--- src/rtl/uart_pkg.sv ---
// Definitions shared by the UART transmitter and receiver: frame state
// encoding and the parity helper.
package uart_pkg;

  localparam int MAX_DATA_WIDTH = 16;

  typedef enum logic [2:0] {
    IDLE,
    START_BIT,
    DATA_BITS,
    PARITY_BIT,
    STOP_BIT,
    ERROR
  } state_t;

  // Even parity is the XOR of the payload; odd parity is its inverse.
  function automatic logic parity(input logic [MAX_DATA_WIDTH-1:0] data,
                                  input logic odd);
    return (^data) ^ odd;
  endfunction

endpackage

--- src/rtl/uart_baud_gen.sv ---
// Bit-period timer: counts 0..divider and strobes bit_end on the last clock
// of each bit. The divider is captured on load so mid-frame changes are ignored.
module uart_baud_gen #(
  parameter int BAUD_WIDTH = 12
) (
  input  logic                  clk,
  input  logic                  rst,
  input  logic                  clear,
  input  logic                  load,
  input  logic [BAUD_WIDTH-1:0] divider,
  output logic                  bit_end
);

  logic [BAUD_WIDTH-1:0] count;
  logic [BAUD_WIDTH-1:0] divider_q;

  assign bit_end = !clear && (count == divider_q);

  always_ff @(posedge clk or posedge rst) begin
    if (rst) begin
      count     <= '0;
      divider_q <= '0;
    end else begin
      if (load) begin
        divider_q <= divider;
      end
      if (clear || bit_end) begin
        count <= '0;
      end else begin
        count <= count + 1'b1;
      end
    end
  end

endmodule

--- src/rtl/uart_tx.sv ---
// UART transmitter: start bit, DATA_WIDTH payload bits LSB first, optional
// parity bit, one stop bit. Settings are captured when a request is accepted.
module uart_tx
  import uart_pkg::*;
#(
  parameter int DATA_WIDTH = 8,
  parameter int BAUD_WIDTH = 12
) (
  input  logic                  clk,
  input  logic                  rst,
  input  logic                  valid_data,
  input  logic [DATA_WIDTH-1:0] data,
  output logic                  busy,
  output logic                  done,
  output logic                  tx,
  input  logic [BAUD_WIDTH-1:0] baud_divider,
  input  logic                  parity_en,
  input  logic                  parity_type_odd
);

  localparam int POS_WIDTH = $clog2(DATA_WIDTH) + 1;
  localparam logic [POS_WIDTH-1:0] LAST_POS = POS_WIDTH'(DATA_WIDTH - 1);

  state_t                 state;
  logic [DATA_WIDTH-1:0]  shift_reg;
  logic [POS_WIDTH-1:0]   bit_position;
  logic                   parity_en_q;
  logic                   parity_bit_q;
  logic                   accept;
  logic                   bit_end;

  assign accept = (state == IDLE) && valid_data;
  assign busy   = (state != IDLE);

  uart_baud_gen #(
    .BAUD_WIDTH(BAUD_WIDTH)
  ) u_baud_gen (
    .clk    (clk),
    .rst    (rst),
    .clear  (state == IDLE),
    .load   (accept),
    .divider(baud_divider),
    .bit_end(bit_end)
  );

  // tx is registered one state ahead: each transition drives the level of
  // the bit that the new state represents.
  always_ff @(posedge clk or posedge rst) begin
    if (rst) begin
      state        <= IDLE;
      tx           <= 1'b1;
      done         <= 1'b0;
      shift_reg    <= '0;
      bit_position <= '0;
      parity_en_q  <= 1'b0;
      parity_bit_q <= 1'b0;
    end else begin
      done <= 1'b0;
      case (state)
        IDLE: begin
          tx <= 1'b1;
          if (valid_data) begin
            state        <= START_BIT;
            tx           <= 1'b0;
            shift_reg    <= data;
            bit_position <= '0;
            parity_en_q  <= parity_en;
            parity_bit_q <= parity(MAX_DATA_WIDTH'(data), parity_type_odd);
          end
        end
        START_BIT: begin
          if (bit_end) begin
            state     <= DATA_BITS;
            tx        <= shift_reg[0];
            shift_reg <= shift_reg >> 1;
          end
        end
        DATA_BITS: begin
          if (bit_end) begin
            if (bit_position == LAST_POS) begin
              if (parity_en_q) begin
                state <= PARITY_BIT;
                tx    <= parity_bit_q;
              end else begin
                state <= STOP_BIT;
                tx    <= 1'b1;
              end
            end else begin
              bit_position <= bit_position + 1'b1;
              tx           <= shift_reg[0];
              shift_reg    <= shift_reg >> 1;
            end
          end
        end
        PARITY_BIT: begin
          if (bit_end) begin
            state <= STOP_BIT;
            tx    <= 1'b1;
          end
        end
        STOP_BIT: begin
          if (bit_end) begin
            state <= IDLE;
            done  <= 1'b1;
          end
        end
        default: begin
          state <= IDLE;
          tx    <= 1'b1;
        end
      endcase
    end
  end

endmodule

--- config.mk ---
export PLATFORM = asap7
export DESIGN_NAME = uart_tx
export DESIGN_NICKNAME = d
export VERILOG_FILES = /design/src/rtl/uart_pkg.sv /design/src/rtl/uart_baud_gen.sv /design/src/rtl/uart_tx.sv
export SDC_FILE = /design/constraint.sdc
export NUM_CORES = 1
export LEC_CHECK = 0
export ABC_AREA = 1
export ABC_CLOCK_PERIOD_IN_PS = 240
export BUFFER_PORTS_ARGS = -buffer_cell BUFx2_ASAP7_75t_R
export CAP_MARGIN = 20
export CORE_MARGIN = 0.5
export CORE_UTILIZATION = 40
export CORNER = BC
export CTS_CLUSTER_SIZE = 40
export DETAILED_ROUTE_END_ITERATION = 6
export PLACE_DENSITY_LB_ADDON = 0.2
export SKIP_CTS_REPAIR_TIMING = 1
export SYNTH_ARGS = -nofsm -noshare
export SYNTH_HDL_FRONTEND = slang
export SYNTH_SLANG_ARGS = --single-unit
--- constraint.sdc ---
# times in ps, capacitances in fF
create_clock -name clk -period 240 [get_ports clk]
set_input_delay 12 -clock clk [delete_from_list [all_inputs] [get_ports clk]]
set_output_delay 12 -clock clk [all_outputs]
set_load 1 [all_outputs]
---- Word level (Yosys, flattened, before mapping) ----
Index checks and enable logic that the tools add are counted.
storage, ports and cells
  bits in registers ....................... 43
  bits in latches ......................... 0
  bits in writable memories ............... 0
  ROM bits ................................ 0
  output and inout bits ................... 3
  word-level logic and storage cells ...... 67
  memories kept ........................... 0
cells by class
  add/sub/neg operators ................... 2
  multipliers ............................. 0
  divide/modulo/power cells ............... 0
  order comparisons ....................... 0
  equality and inequality tests ........... 13
  shift operators ......................... 0
  multiplexer cells ....................... 27
  bitwise operators ....................... 2
  reduce and logical (&&, ||, !) cells .... 14
operators by type and width
  operator                                        number
  two-way mux 8 bit                               4
  one-hot mux 8 bit (3 select lines)              1
  two-way mux 3 bit                               7
  XOR reduction 16 bit                            1
  one-hot mux 3 bit (5 select lines)              1
  adder 12 x 1 -> 12 bit (second input constant)  1
  == test 12 bit                                  1
  two-way mux 12 bit                              1
  two-way mux 4 bit                               3
  two-way mux 1 bit                               8
  != test 2 x 1 -> 1 bit (second input constant)  4
  one-hot mux 4 bit (2 select lines)              1
  AND reduction 4 bit                             2
  == test 3 x 2 -> 1 bit (second input constant)  2
  != test 2 bit (second input constant)           3
  AND reduction 6 bit                             1
  nonzero test 3 bit                              2
  one-hot mux 1 bit (5 select lines)              1
  AND reduction 5 bit                             1
  adder 4 x 1 -> 4 bit (second input constant)    1
  == test 4 x 3 -> 1 bit (second input constant)  1
  == test 3 x 1 -> 1 bit (second input constant)  1
  == test 3 bit (second input constant)           1
  zero test 3 bit                                 1
  other kinds (7)                                 8

---- Longest topological paths before layout ----
Gate-level depths: netlist of the first run.
  depth after elaboration ................. 5
  mapped depth ............................ 10
  depth with buffers taken out ............ 10

---- Modules after synthesis ----
Synthesis of the first run repeated with hierarchy kept, for this count alone.
unflattened totals
  cell total of the unflattened synthesis .. 277
  area total of the unflattened synthesis .. 40.620 um^2
by module, submodules not included
  module         instances  cells an instance  area an instance (um^2)
  uart_baud_gen  1          122                20.689
  uart_tx        1          155                19.931

---- Least setup slack after synthesis of the first run ----
No wires, ideal clock.
  kind .................................... reg2reg
  start point ............................. reg u_baud_gen.count[0]
  end point ............................... reg u_baud_gen.count[8]
  setup time .............................. 14.9 ps
  arrival ................................. 205.2 ps
  slack ................................... 19.9 ps
  stages on the path, launching flop included .. 10
  path buffers ............................ 0
  period minus slack after synthesis ...... 220.1 ps
  cell sequence ........................... DFFASRHQNx1 NOR2x1 NAND2x1 NOR2x1 NAND2x1 NOR2x1 NAND2x2 NOR2x1 XOR2x2 NOR2x2
between the ends
  word-level cells in the longest chain between the ends .. 4
  elaborated cells between the ends (all ways) .. 5
ends and longest elaborated chain
  what                                                                            RTL line             source
  from (decl)                                                                     uart_baud_gen.sv:14  logic [BAUD_WIDTH-1:0] count;
  from (signal assigned)                                                          uart_baud_gen.sv:30  count <= count + 1'b1;
  parallel branches: the longest is 3 deep, another holds adder 12 x 1 -> 12 bit  --
  two-way mux 12 bit (*)                                                          uart_baud_gen.sv:27  if (clear || bit_end) begin
Mark *: on every way between the ends.
A chain may end at the register's enable or synchronous reset.

---- Final worst setup path of the first run ----
Same ends and word-level chain as after synthesis.

==> results of run 1 <==
-- layout make-up --
class                   count  area (um2)  share of cell area [%]
tie cells                  43        1.88                    3.64
flip-flops and latches     43        16.3                    31.6
well taps                  74        2.16                    4.18
repair buffers             81        6.23                    12.1
multi-input cells         204        22.8                    44.2
clock buffers               7       0.773                    1.50
clock inverters             1      0.0729                   0.141
inverters                  31        1.40                    2.71
-- metal layers --
layer | vias to the layer above | part of all wire (%)
M1 | 1099 | -
M2 | 1505 | 42
M3 | 91 | 51
M4 | 20 | 5.3
M5 | 0 | 2.3
M6 | 0 | 0
M7 | - | 0
-- through the flow --
stage	std cells	cell area, um2	setup WS [ps]
after detailed placement	432	47.5	10.9
after CTS	440	48.4	6.75
after global routing	484	51.6	0.0596
after floorplan	326	42.9	19.9
final	484	51.6	10.6
after global placement	432	47.5	15.2
-- synth_stat cells --
cell type	n
DFFASRHQNx1_ASAP7_75t_R	43
NAND2x1_ASAP7_75t_R	40
NOR2x1_ASAP7_75t_R	33
INVx1_ASAP7_75t_R	28
XOR2x2_ASAP7_75t_R	16
AO21x1_ASAP7_75t_R	15
OAI21x1_ASAP7_75t_R	15
AND3x1_ASAP7_75t_R	14
AOI21x1_ASAP7_75t_R	14
OA21x2_ASAP7_75t_R	13
NAND3x1_ASAP7_75t_R	8
AND2x2_ASAP7_75t_R	7
XNOR2x1_ASAP7_75t_R	7
NOR2x2_ASAP7_75t_R	5
XNOR2x2_ASAP7_75t_R	5
INVx2_ASAP7_75t_R	3
BUFx2_ASAP7_75t_R	2
BUFx6f_ASAP7_75t_R	2
NAND2x2_ASAP7_75t_R	2
NOR3x1_ASAP7_75t_R	2
XOR2x1_ASAP7_75t_R	2
AND3x4_ASAP7_75t_R	1
AOI22x1_ASAP7_75t_R	1
BUFx3_ASAP7_75t_R	1
NAND3x2_ASAP7_75t_R	1
OAI22x1_ASAP7_75t_R	1
OR4x2_ASAP7_75t_R	1
OR5x1_ASAP7_75t_R	1
TIEHIx1_ASAP7_75t_R	1
-- tightest hold or removal path, cell delays in order --
cell and delay [ps]:
BUFx2_ASAP7_75t_R 10, BUFx2_ASAP7_75t_R 12, INVx1_ASAP7_75t_R 42
-- final timing paths --
check | startpoint | to | slack (ps)
max | u_baud_gen.count[0]$_DFF_PP0_ | u_baud_gen.count[8]$_DFF_PP0_ | 11
min | rst | shift_reg[2]$_DFFE_PP0P_ | 4
max reg2reg | u_baud_gen.count[0]$_DFF_PP0_ | u_baud_gen.count[8]$_DFF_PP0_ | 11
min reg2reg | shift_reg[0]$_DFFE_PP0P_ | shift_reg[0]$_DFFE_PP0P_ | 40
max in group asynchronous | rst | state[2]$_DFFE_PP0P_ | 171
min in group clk | baud_divider[10] | u_baud_gen.divider_q[10]$_DFFE_PP0P_ | 6
-- cell families after synthesis --
kind of cell	synth area share, %
XOR/XNOR	12.0
other	0.106
AO/OA/AOI/OAI	15.4
flip-flops	39.7
AND/OR/NAND/NOR	28.2
buffers and inverters	4.68
-- cells in the final DEF (no fill, tap or decap), drive strengths merged --
master     netlist  final
AOI22            1      1
NOR2            38     38
NAND3            9      9
AND3            15     15
NOR3             2      2
DFFASRHQN       43     43
XOR2            18     18
OR4              1      1
NAND2           42     42
AOI21           14     14
BUF              5     88
INV             31     32
AO21            15     15
OAI22            1      1
OA21            13     13
XNOR2           12     12
OAI21           15     15
TIEHI            1     43
OR5              1      1
AND2             7      7
-- power breakdown --
group	leakage [nW]	internal (W)	total, W	switching, W
clock network	0.647	0.0000777	0.000168	0.0000905
registers	5.19	0.000202	0.000202	0
logic	25.2	0.0000320	0.0000563	0.0000243
total	31.1	0.000312	0.000427	0.000115
==> flow_results.org, run 1 <==
** STA
- Crit path time final :: 229 ps
- Final setup TNS :: 0 ps
- Across the routed clock network, the largest skew measured is about 4.5 ps.
- Period utilisation layout :: between 90% and 100%
- For the pin with the worst max-slew slack, the measured transition is 112 ps.
- Setup repair after global routing left no endpoint under its margin.
- Derived from the worst setup path, the maximum achievable clock frequency is 4360 MHz.
- Setup violations remaining at the end of the flow were counted as 0.
- Worst slew margin relative to its limit :: 64.9%
- Hold violation count in the final report :: 0
- Worst hold-check slack :: 3.59 ps
- Count of pins over their slew limit :: 0

** Drt
- In the final routing, the length of wire on M2 measures between 200 and 300 um.
- Routed len/inst :: between 1 and 1.5 um
- The detail route stage leaves a number of antenna-violating nets equal to 0.
- Starting DRC count in detailed routing :: 76
- M3 WL post-DR :: 333 um
- Total length of routed wires :: 659 um
- Before antenna repair, the detailed router went through 2 iterations.
- DRC Markers :: 0
- Across all layers, the routed design uses approximately 2,700 vias.
- The routed design uses 35 um of M4 wire.
- Using the TritonRoute via totals, the vias-per-cell ratio works out to roughly 5.6.

** Worst setup path
- Together, buffers and inverters on the worst path number 0.
- Broken down by cell family, the worst path's largest delay share belongs to simple AND/OR/NAND/NOR gates.
- The critical path crosses 9 cells after its start point.
- At the worst endpoint, the required time is 268 ps.
- Number of cell instances on the worst register-to-register path :: 9
- The worst setup path is captured at a flip-flop.
- CP Launch Type :: flip-flop
- The most numerous cell type found on the critical path is NOR2x1_ASAP7_75t_R.
- Critical path, cell by cell :: NOR2x1, NAND2x1, NOR2x1, NAND2x1, NOR2x1, NAND2x2, NOR2x1, XOR2x2, NOR2x2
- Data arrival at the endpoint of the critical path :: 257 ps
- The critical path in this run is classified as flip-flop to flip-flop.
- Cell with the biggest individual delay on the critical path :: DFFASRHQNx1_ASAP7_75t_R
- Crit path max fanout :: 6
- Slowest Stage Delay on Critical Path :: a little under 60 ps

** Clock tree
- Buffers from clock root to sink, at most :: 2
- Worst-skew pair later-pin latency :: 41 ps
- CTS saw 43 sinks.
- Clock-pin slew was measured on the worst setup and hold paths at 28 ps.
- The H-tree was split into 2 levels.
- Clock tree synthesis selected as its root buffer the cell BUFx2_ASAP7_75t_R.
- Clock buffers created by TritonCTS :: 5
- CTS tree :: done

** Pwr
- VDD IR-drop max :: 0.00376 V
- Summing internal, switching and leakage power gives 0.000427 W.
- Power spread over the standard cell area amounts to 8260 nW/um2.
- Cell leakage power :: 31.1 nW

** Global routing
- For this run, global-route usage on M3 was measured as between 10% and 20%.
- M2 is the most crowded layer.
- Global routing consumed, on the M4 layer, under 10% of the routing resources.
- The first global-routing pass estimated ~1100 um of wire.
- Maximum number of pins on one net before global-route repair :: 28
- Global routing used around 7.0% of the available tracks.
- The number of global-route vias before repair is 2,435.
- GRT overflow :: 0
- GRT M2 Usage :: 17.2%

** Synth
- Synth warnings :: 1
- Proportion of netlist area held by the largest area contributor :: 39.7%
- Counting flops and latches in the post-synthesis netlist gives 43.
- Summing the sequential cell areas from Yosys gives between 30% and 40% of the chip area.
- Counting distinct cell types in the post-synthesis netlist gives 29.
- Cell types with the largest area share after synthesis :: DFFASRHQNx1_ASAP7_75t_R (40%), NAND2x1_ASAP7_75t_R (8.5%), NOR2x1_ASAP7_75t_R (7.0%)
- Cell area after synthesis :: roughly 40 um2
- Each instance of the synthesized netlist takes up on average approximately 0.14 um2.
- The biggest area contributor in the post-synthesis netlist is DFFASRHQNx1_ASAP7_75t_R.
- Synthesis handed over a netlist of 284 instances.

** Worst hold path
- The path class of the tightest hold or removal check is input pin to asynchronous set/reset pin.

** Finish
- At the end of the flow the core is filled with cells to 51.5%.
- # nets final :: 434
- Number of diodes added for antenna fixing :: 0
- From synthesis to final layout, the design area changed by 25.6%.
- Final-layout fill cell count :: 550
- Share of layout cells above drive strength 1 :: 34.9%

** Die
- From bottom edge to top edge, the die measures 11.1 um.
- Initial standard-cell utilization of the core :: 41.0%
- The floorplan step set the die width to 11.1 um.
- # rows :: 37
- Area inside the core boundary :: 100 um2
- In this run the count of I/O pins placed on the die edge is 28.
- Full die area :: 124 um2

** Job
- Across the run, the number of max-cap violations was 0.

** Placed design
- Routability-driven placement finished with a final weighted congestion of between 0.5 and 0.6.
- Quantity of I/O buffers inserted on ports :: 27
- Dpl hpwl :: 496 um

** Status
- The run finished with clean final reports.
Note: power is estimated with default switching activity, not from simulation.
==> run 2: changes to the inputs <==
- ABC_AREA: 1 -> 0
==> flow_results.org, run 2 <==
** Pwr
- Pwr dens :: 19,900 nW/um2 (+140%)
- The peak supply drop is 0.00480 V (+28%).
- The leakage power total was 24.4 nW (-22%).
- Power consumption :: 0.000912 W (+110%)

** Placed design
- The detailed placement HPWL was 451 um (-9.0%).
- The quantity of I/O buffers inserted on ports was 27 (unchanged).
- Post-place instance area :: 42.6 um2 (-10%)
- The final RePlAce weighted congestion was 0.531 (+1.1%).
- DP Worst Slack :: 16.0 ps (+5.03 ps)

** Synth
- The synthesized instance count is 237 (-17%).
- The top-area cell type share of the netlist area is 44.8% (+5.2 points).
- For this run, the leading register cell type out of synthesis is DFFASRHQNx1_ASAP7_75t_R.
- Cell accounting for the most synthesized area :: DFFASRHQNx1_ASAP7_75t_R
- Mean Syn Cell Area :: 0.153 um2 (+6.1%)
- Most instantiated cells after synthesis :: DFFASRHQNx1_ASAP7_75t_R (43), NAND2x1_ASAP7_75t_R (33), OA21x2_ASAP7_75t_R (18)
- Async S/R FF share, synth :: 100% (unchanged)
- The post-synthesis register bit count was 43 (unchanged).
- Synth warnings :: 1 (unchanged)
- Cell types with the largest area share after synthesis :: DFFASRHQNx1_ASAP7_75t_R (45%), NAND2x1_ASAP7_75t_R (7.9%), XOR2x2_ASAP7_75t_R (7.5%)
- Share of synthesized area occupied by flip-flops and latches :: 44.8% (+5.2 points)
- The most common cell in the synthesized netlist is DFFASRHQNx1_ASAP7_75t_R.
- Cell area after synthesis :: 36.4 um2 (-11%)
- The count of different cell masters after synthesis was 32 (+10%).

** Clock tree
- Sinks on Clock Net :: 43 (unchanged)
- Count of H-tree levels built during CTS :: 2 (unchanged)
- Worst-skew pair later-pin latency :: 41 ps (about the same)
- CTS Root Cell :: BUFx2_ASAP7_75t_R
- The clock slew seen by the registers of the worst setup and hold paths is 29 ps (about the same).
- The buffer levels on the longest clock path is 2 (unchanged).
- Clock buffers created by TritonCTS :: 5 (unchanged)
- TritonCTS built the clock tree.

** STA
- The peak clock frequency supported by timing is 4360 MHz (about the same).
- The actual slew at the worst max-slew pin was 137 ps (+24.3 ps).
- Final setup fails :: 0 (unchanged)
- The worst hold slack across all endpoints was -0.643 ps (-4.24 ps).
- RSZ-0062 raised after global routing :: false
- The final-report hold violation count is 4 (+4).
- The sum of negative setup slack came to 0 ps (unchanged).
- The tightest slew margin relative to the limit was 57.3% (-7.6 points).
- Setup skew after layout :: 4.23 ps (-0.290 ps)
- Crit path time final :: 229 ps (-0.209 ps)
- The share of the clock period used by the worst path after layout was 95.5% (about the same).
- The final number of max-transition violations came to 0 (unchanged).
- The setup slack after layout came to 10.8 ps (+0.209 ps).

** Global routing
- Global-route wire length before repair :: 1030 um (-7.7%)
- The total grt overflow is 0 (unchanged).
- The global-route usage over all layers was 7.20% (+0.19 points).
- Number of global-route vias before repair :: 2,244 (-7.8%)
- Maximum number of pins on one net before global-route repair :: 30 (+7.1%)

** Finish
- The total of fill cells in the finished design came to 484 (-12%).
- Share of layout cells above drive strength 1 :: 43.1% (+8.3 points)
- In the layout the commonest cells are BUFx2_ASAP7_75t_R (66), DFFASRHQNx1_ASAP7_75t_R (43), TIEHIx1_ASAP7_75t_R (43).
- The net total in the final layout was 374 (-14%).
- Number of diodes added for antenna fixing :: 0 (unchanged)
- Post-route cell area :: 45.9 um2 (-11%)
- Most frequent standard cell in the layout excluding fill and tap cells :: BUFx2_ASAP7_75t_R
- Layout overhead on the synthesized area :: 26.3%

** Die
- The number of standard-cell rows in the floorplan was 35 (-5.4%).
- Area inside the core boundary :: 89.3 um2 (-11%)
- Chip height :: 10.5 um (-5.4%)
- The die area came to 111 um2 (-10%).
- The x dimension of the die came to 10.5 um (-5.4%).
- The starting density of the core came to 40.7% (-0.23 points).
- The I/O pin total was 28 (unchanged).

** Worst setup path
- Walking the worst path, the cells encountered are XOR2x1, OR4x1, OR5x2, NAND3x2, BUFx3, AOI22x1.
- The logic depth of the worst register-to-register path is 6 (-3).
- Crit path max fanout :: 5 (-1)
- CP Launch Type :: flip-flop
- The worst setup path is of the flip-flop to flip-flop kind.
- Crit end category :: flip-flop
- Required time at the worst-slack endpoint :: 276 ps (+8 ps)
- Data arrival at the endpoint of the critical path :: 265 ps (+8 ps)
- Slowest Stage Delay on Critical Path :: 58 ps (about the same)
- On the critical path, the stage with the largest delay is an instance of DFFASRHQNx1_ASAP7_75t_R.

** Job
- The number of maximum-capacitance violations is 0 (unchanged).

** Drt
- The initial detailed-routing violation count was 89 (+17%).
- The number of search-and-repair iterations in the first detailed-routing pass was 4 (+2).
- The count of vias placed by the detailed router was 2,562 (-5.6%).
- The DRC violation count after routing came to 0 (unchanged).
- The routed length on M2 was 275 um (+0.36%).
- Detail Route Antenna Nets :: 0 (unchanged)
- The M4 routed wirelength is 30 um (-14%).
- The vias per cell was 6.10 (+8.7%).
- M3 WL post-DR :: 319 um (-4.2%)
- The overall routed net length came to 641 um (-2.7%).
- Routed len/inst :: 1.53 um (+12%)

** Status
- The checks that failed: negative hold slack.
- The flow ran to the end, but the final reports show violations.

** Worst hold path
- The path class of the tightest hold or removal check is input pin to asynchronous set/reset pin.
==> run 2: cell types whose count changed after synthesis, moves of 8 or more <==
cell | previous run | this run
AOI21x1_ASAP7_75t_R | 14 | 1
OR3x1_ASAP7_75t_R | 0 | 8
NAND3x1_ASAP7_75t_R | 8 | 0
AO21x1_ASAP7_75t_R | 15 | 2
BUFx2_ASAP7_75t_R | 2 | 10
OAI21x1_ASAP7_75t_R | 15 | 5
NOR2x1_ASAP7_75t_R | 33 | 4
INVx1_ASAP7_75t_R | 28 | 16
OA211x2_ASAP7_75t_R | 0 | 10
==> run 2: worst paths after layout <==
kind                                          startpoint                                  end  slack (ps)
setup / recovery           u_baud_gen.count[0]$_DFF_PP0_             shift_reg[2]$_DFFE_PP0P_          11
hold / removal                                       rst  u_baud_gen.divider_q[2]$_DFFE_PP0P_        -0.6
setup reg to reg           u_baud_gen.count[0]$_DFF_PP0_             shift_reg[2]$_DFFE_PP0P_          11
hold reg to reg                 shift_reg[5]$_DFFE_PP0P_             shift_reg[5]$_DFFE_PP0P_          38
max in group asynchronous                            rst  u_baud_gen.divider_q[3]$_DFFE_PP0P_         174
min in group clk                                 data[2]             shift_reg[2]$_DFFE_PP0P_           2
==> run 2: per-stage QoR <==
| step | cells | utilization, % |
|---|---|---|
| 3_5_place_dp | 378 | 47.7 |
| 6_report | 420 | 51.4 |
| 4_1_cts | 386 | 48.7 |
| 2_1_floorplan | 279 | - |
| 3_3_place_gp | 378 | 47.7 |
| 5_1_grt | 420 | 51.4 |
==> run 2: logic make-up (layout without fill, tap and decap cells) <==
group	count (synthesis)	in the layout	synth area share (%)
AND/OR/NAND/NOR	93	93	24.4
other	1	43	0.120
XOR/XNOR	24	24	10.6
AO/OA/AOI/OAI	48	48	15.7
buffers and inverters	28	99	4.33
flip-flops	43	43	44.8
==> run 2: where the power goes <==
| group | total, W | switching, W | internal, W |
|---|---|---|---|
| Clock | 0.000168 | 0.0000902 | 0.0000777 |
| Combinational | 0.000340 | 0.000121 | 0.000219 |
| Sequential | 0.000404 | 0.0000695 | 0.000334 |
==> run 2: worst max-delay path: cells and delay by family, from the launching register on <==
kind / cells / cell delay (ps)
buffers and inverters: 1 / 22
xor gates and xnor gates: 1 / 22
DFF: 1 / 58
AOI/OAI and AO/OA: 1 / 10
and+or+nand+nor: 3 / 111
==> run 2: area by class of cell <==
class / count / area [um2] / share of cell area (%)
Tap cell: 70 / 2.04 / 4.44
Inverter: 17 / 0.758 / 1.65
Clock buffer: 7 / 0.773 / 1.68
Tie cell: 43 / 1.88 / 4.10
Multi-Input combinational cell: 165 / 18.5 / 40.2
Sequential cell: 43 / 16.3 / 35.5
Clock inverter: 1 / 0.0729 / 0.159
Timing Repair Buffer: 74 / 5.64 / 12.3
==> run 2: per-layer routing <==
metal	GRT usage, %	vias up	part of all wire (%)
M2	18.1	1440	43
M1	-	1001	-
M6	0	0	0
M3	13.4	99	50
M4	1.57	22	4.7
M7	0	-	0
M5	2.31	0	2.3
==> run 3: changes to the inputs <==
- CORE_UTILIZATION: 40 -> 55
==> flow_results.org, run 3 (synthesis gave the netlist of run 2 again) <==
** Status
- Outcome :: finished, final reports clean

** Global routing
- Overall track demand over capacity in global routing :: 8.62% (+1.4 points)
- The largest net degree at the start of global routing is 30 (unchanged).
- Global-route wire length before repair :: 942 um (-8.3%)
- The number of global-route vias before repair was 2,120 (-5.5%).
- GRT overflow :: 0 (unchanged)

** Clock tree
- Count of H-tree levels built during CTS :: 2 (unchanged)
- Buffers from clock root to sink, at most :: 2 (unchanged)
- Clock tree synthesis selected as its root buffer the cell BUFx2_ASAP7_75t_R.
- CTS tree :: done
- Register clock-pin slew on the reported worst setup and hold paths :: 30 ps (about the same)
- The number of sinks handled by clock tree synthesis was 43 (unchanged).
- Clock buffers created by TritonCTS :: 5 (unchanged)
- Worst-skew pair later-pin latency :: 43 ps (about the same)

** Worst setup path
- The setup path with the least slack is of type flip-flop to flip-flop.
- R2R Path Start :: u_baud_gen.count[0]$_DFF_PP0_
- The maximum fanout along the worst path came to 8 (+3).
- The critical path data required time was 267 ps (-9 ps).
- Data arrival at the endpoint of the critical path :: 258 ps (-7 ps)
- CP Launch Type :: flip-flop
- Tracing the worst setup path back leads to its startpoint at u_baud_gen.count[0]$_DFF_PP0_.
- The worst setup path is captured at a flip-flop.

** Pwr
- VDD IR-drop max :: 0.00465 V (-3.1%)
- The power per cell area is 19,700 nW/um2 (-0.77%).
- The power consumption came to 0.000888 W (-2.6%).
- The leakage power total came to 23.7 nW (-2.6%).

** STA
- The clock skew after layout was 5.85 ps (+1.63 ps).
- Final setup TNS :: 0 ps (unchanged)
- Count of pins over their slew limit :: 0 (unchanged)
- The setup violation total in the final timing report came to 0 (unchanged).
- Transition time of the tightest slew-check pin :: 114 ps (-22.6 ps)
- RSZ-0062 raised after global routing :: false
- The tightest slew margin relative to the limit was 64.4% (+7.1 points).
- Crit path time final :: 231 ps (+2.23 ps)
- Maximum clock frequency :: 4320 MHz (-0.96%)
- The final-report hold violation count came to 0 (-4).
- Period utilisation layout :: 96.4% (+0.93 points)

** Finish
- The multi-input gate area in the final layout is 18.5 um2 (unchanged).
- From synthesis to final layout, the design area changed by 24.0%.
- Final-layout fill cell count :: 313 (-35%)
- Final Instance Count excl. Fillers :: 404 (-3.8%)
- # nets final :: 370 (-1.1%)
- The top cell types in the final layout, fill and taps aside, are BUFx2_ASAP7_75t_R (66), DFFASRHQNx1_ASAP7_75t_R (43), TIEHIx1_ASAP7_75t_R (43).
- The storage element area was 16.3 um2 (unchanged).
- Most frequent standard cell in the layout excluding fill and tap cells :: BUFx2_ASAP7_75t_R
- Number of diodes added for antenna fixing :: 0 (unchanged)
- The share of layout cells above drive strength 1 came to 42.5% (-0.66 points).
- Post-route cell area :: 45.1 um2 (-1.8%)

** Die
- The x dimension of the die is 9.13 um (-13%).
- Area inside the core boundary :: 63.0 um2 (-29%)
- Initial standard-cell utilization of the core :: 57.7% (+17 points)
- Full die area :: 83.4 um2 (-25%)
- Number of primary I/O pins :: 28 (unchanged)
- # rows :: 29 (-17%)
- The die span in y was 9.13 um (-13%).

** Worst hold path
- The min-delay analysis places its worst path in the category input pin to flip-flop.
- Start point of the worst hold path :: data[4]

** Drt
- The overall routed net length was 615 um (-4.1%).
- The post-detailed-route count of antenna-violating nets came to 0 (unchanged).
- Routed len/inst :: 1.52 um (-0.26%)
- The DRC violation count after routing was 0 (unchanged).
- Routed via count :: 2,588 (+1.0%)
- Router iterations before antenna repair :: 4 (unchanged)
- Number of vias per cell :: 6.41 (+5.0%)
- The initial detailed-routing violation count came to 41 (-54%).

** Placed design
- The post-placement cell count came to 361 (-4.5%).
- The quantity of I/O buffers inserted on ports came to 27 (unchanged).
- The final RePlAce weighted congestion is 0.541 (+1.9%).
- The post-placement cell area came to 41.8 um2 (-1.8%).
- Dpl hpwl :: 428 um (-5.2%)

** Job
- The number of maximum-capacitance violations is 0 (unchanged).
[run 3: cell count changes in the layout (fill, tap and decap cells not counted), sizes merged]
cell	before	now
BUF	81	76
INV	18	19
[run 3: per-layer routing]
layer / share of wire (%) / wire length [um] / GRT usage (%) / vias to the layer above
M7: 0 / 0 / 0 / -
M2: 38 / 232 / 21.7 / 1431
M4: 8.6 / 53 / 2.45 / 25
M5: 2.3 / 14 / 2.60 / 0
M3: 51 / 315 / 15.8 / 139
M1: - / - / - / 993
M6: 0 / 0 / 0 / 0
[run 3: stage by stage]
| stage | hold WS (ps) | util [%] | setup WS, ps |
|---|---|---|---|
| after floorplan | 16.9 | - | 13.0 |
| after global placement | 28.3 | 66.4 | 12.5 |
| after detailed placement | 28.4 | 66.4 | 10.3 |
| after CTS | -19.4 | 67.5 | 5.08 |
| after global routing | 0.821 | 71.6 | 2.16 |
| final | 2.44 | 71.6 | 8.57 |
[run 3: path summary, 6_finish.rpt]
path                                                             to  slack (ps)  cells after the start
worst max-delay path                       shift_reg[4]$_DFFE_PP0P_           9                      5
worst max register to register             shift_reg[4]$_DFFE_PP0P_           9                      5
max in group asynchronous       u_baud_gen.divider_q[6]$_DFFE_PP0P_         174                      4
min in group asynchronous                  shift_reg[6]$_DFFE_PP0P_           5                      3
worst min-delay path                       shift_reg[4]$_DFFE_PP0P_           2                      4
worst min register to register             shift_reg[2]$_DFFE_PP0P_          39                      1
[run 3: worst max-delay path: stages (launching register included)]
cell and delay, ps:
DFFASRHQNx1_ASAP7_75t_R 63, XOR2x1_ASAP7_75t_R 23, OR4x1_ASAP7_75t_R 36, OR5x2_ASAP7_75t_R 47, AO31x2_ASAP7_75t_R 30, AOI22x1_ASAP7_75t_R 15
[run 3: report_power, final]
group | switching (W) | internal [W] | leakage, nW | total, W
combinational | 0.000121 | 0.000214 | 18.3 | 0.000335
sequential | 0.0000726 | 0.000334 | 4.91 | 0.000407
clock | 0.0000939 | 0.0000532 | 0.500 | 0.000147
[run 3: layout make-up]
| class | instances | share of cell area [%] |
|---|---|---|
| Sequential cell | 43 | 36.1 |
| Tap cell | 58 | 3.75 |
| Clock inverter | 2 | 0.388 |
| Timing Repair Buffer | 70 | 11.7 |
| Inverter | 17 | 1.68 |
| Multi-Input combinational cell | 165 | 40.9 |
| Clock buffer | 6 | 1.20 |
| Tie cell | 43 | 4.17 |
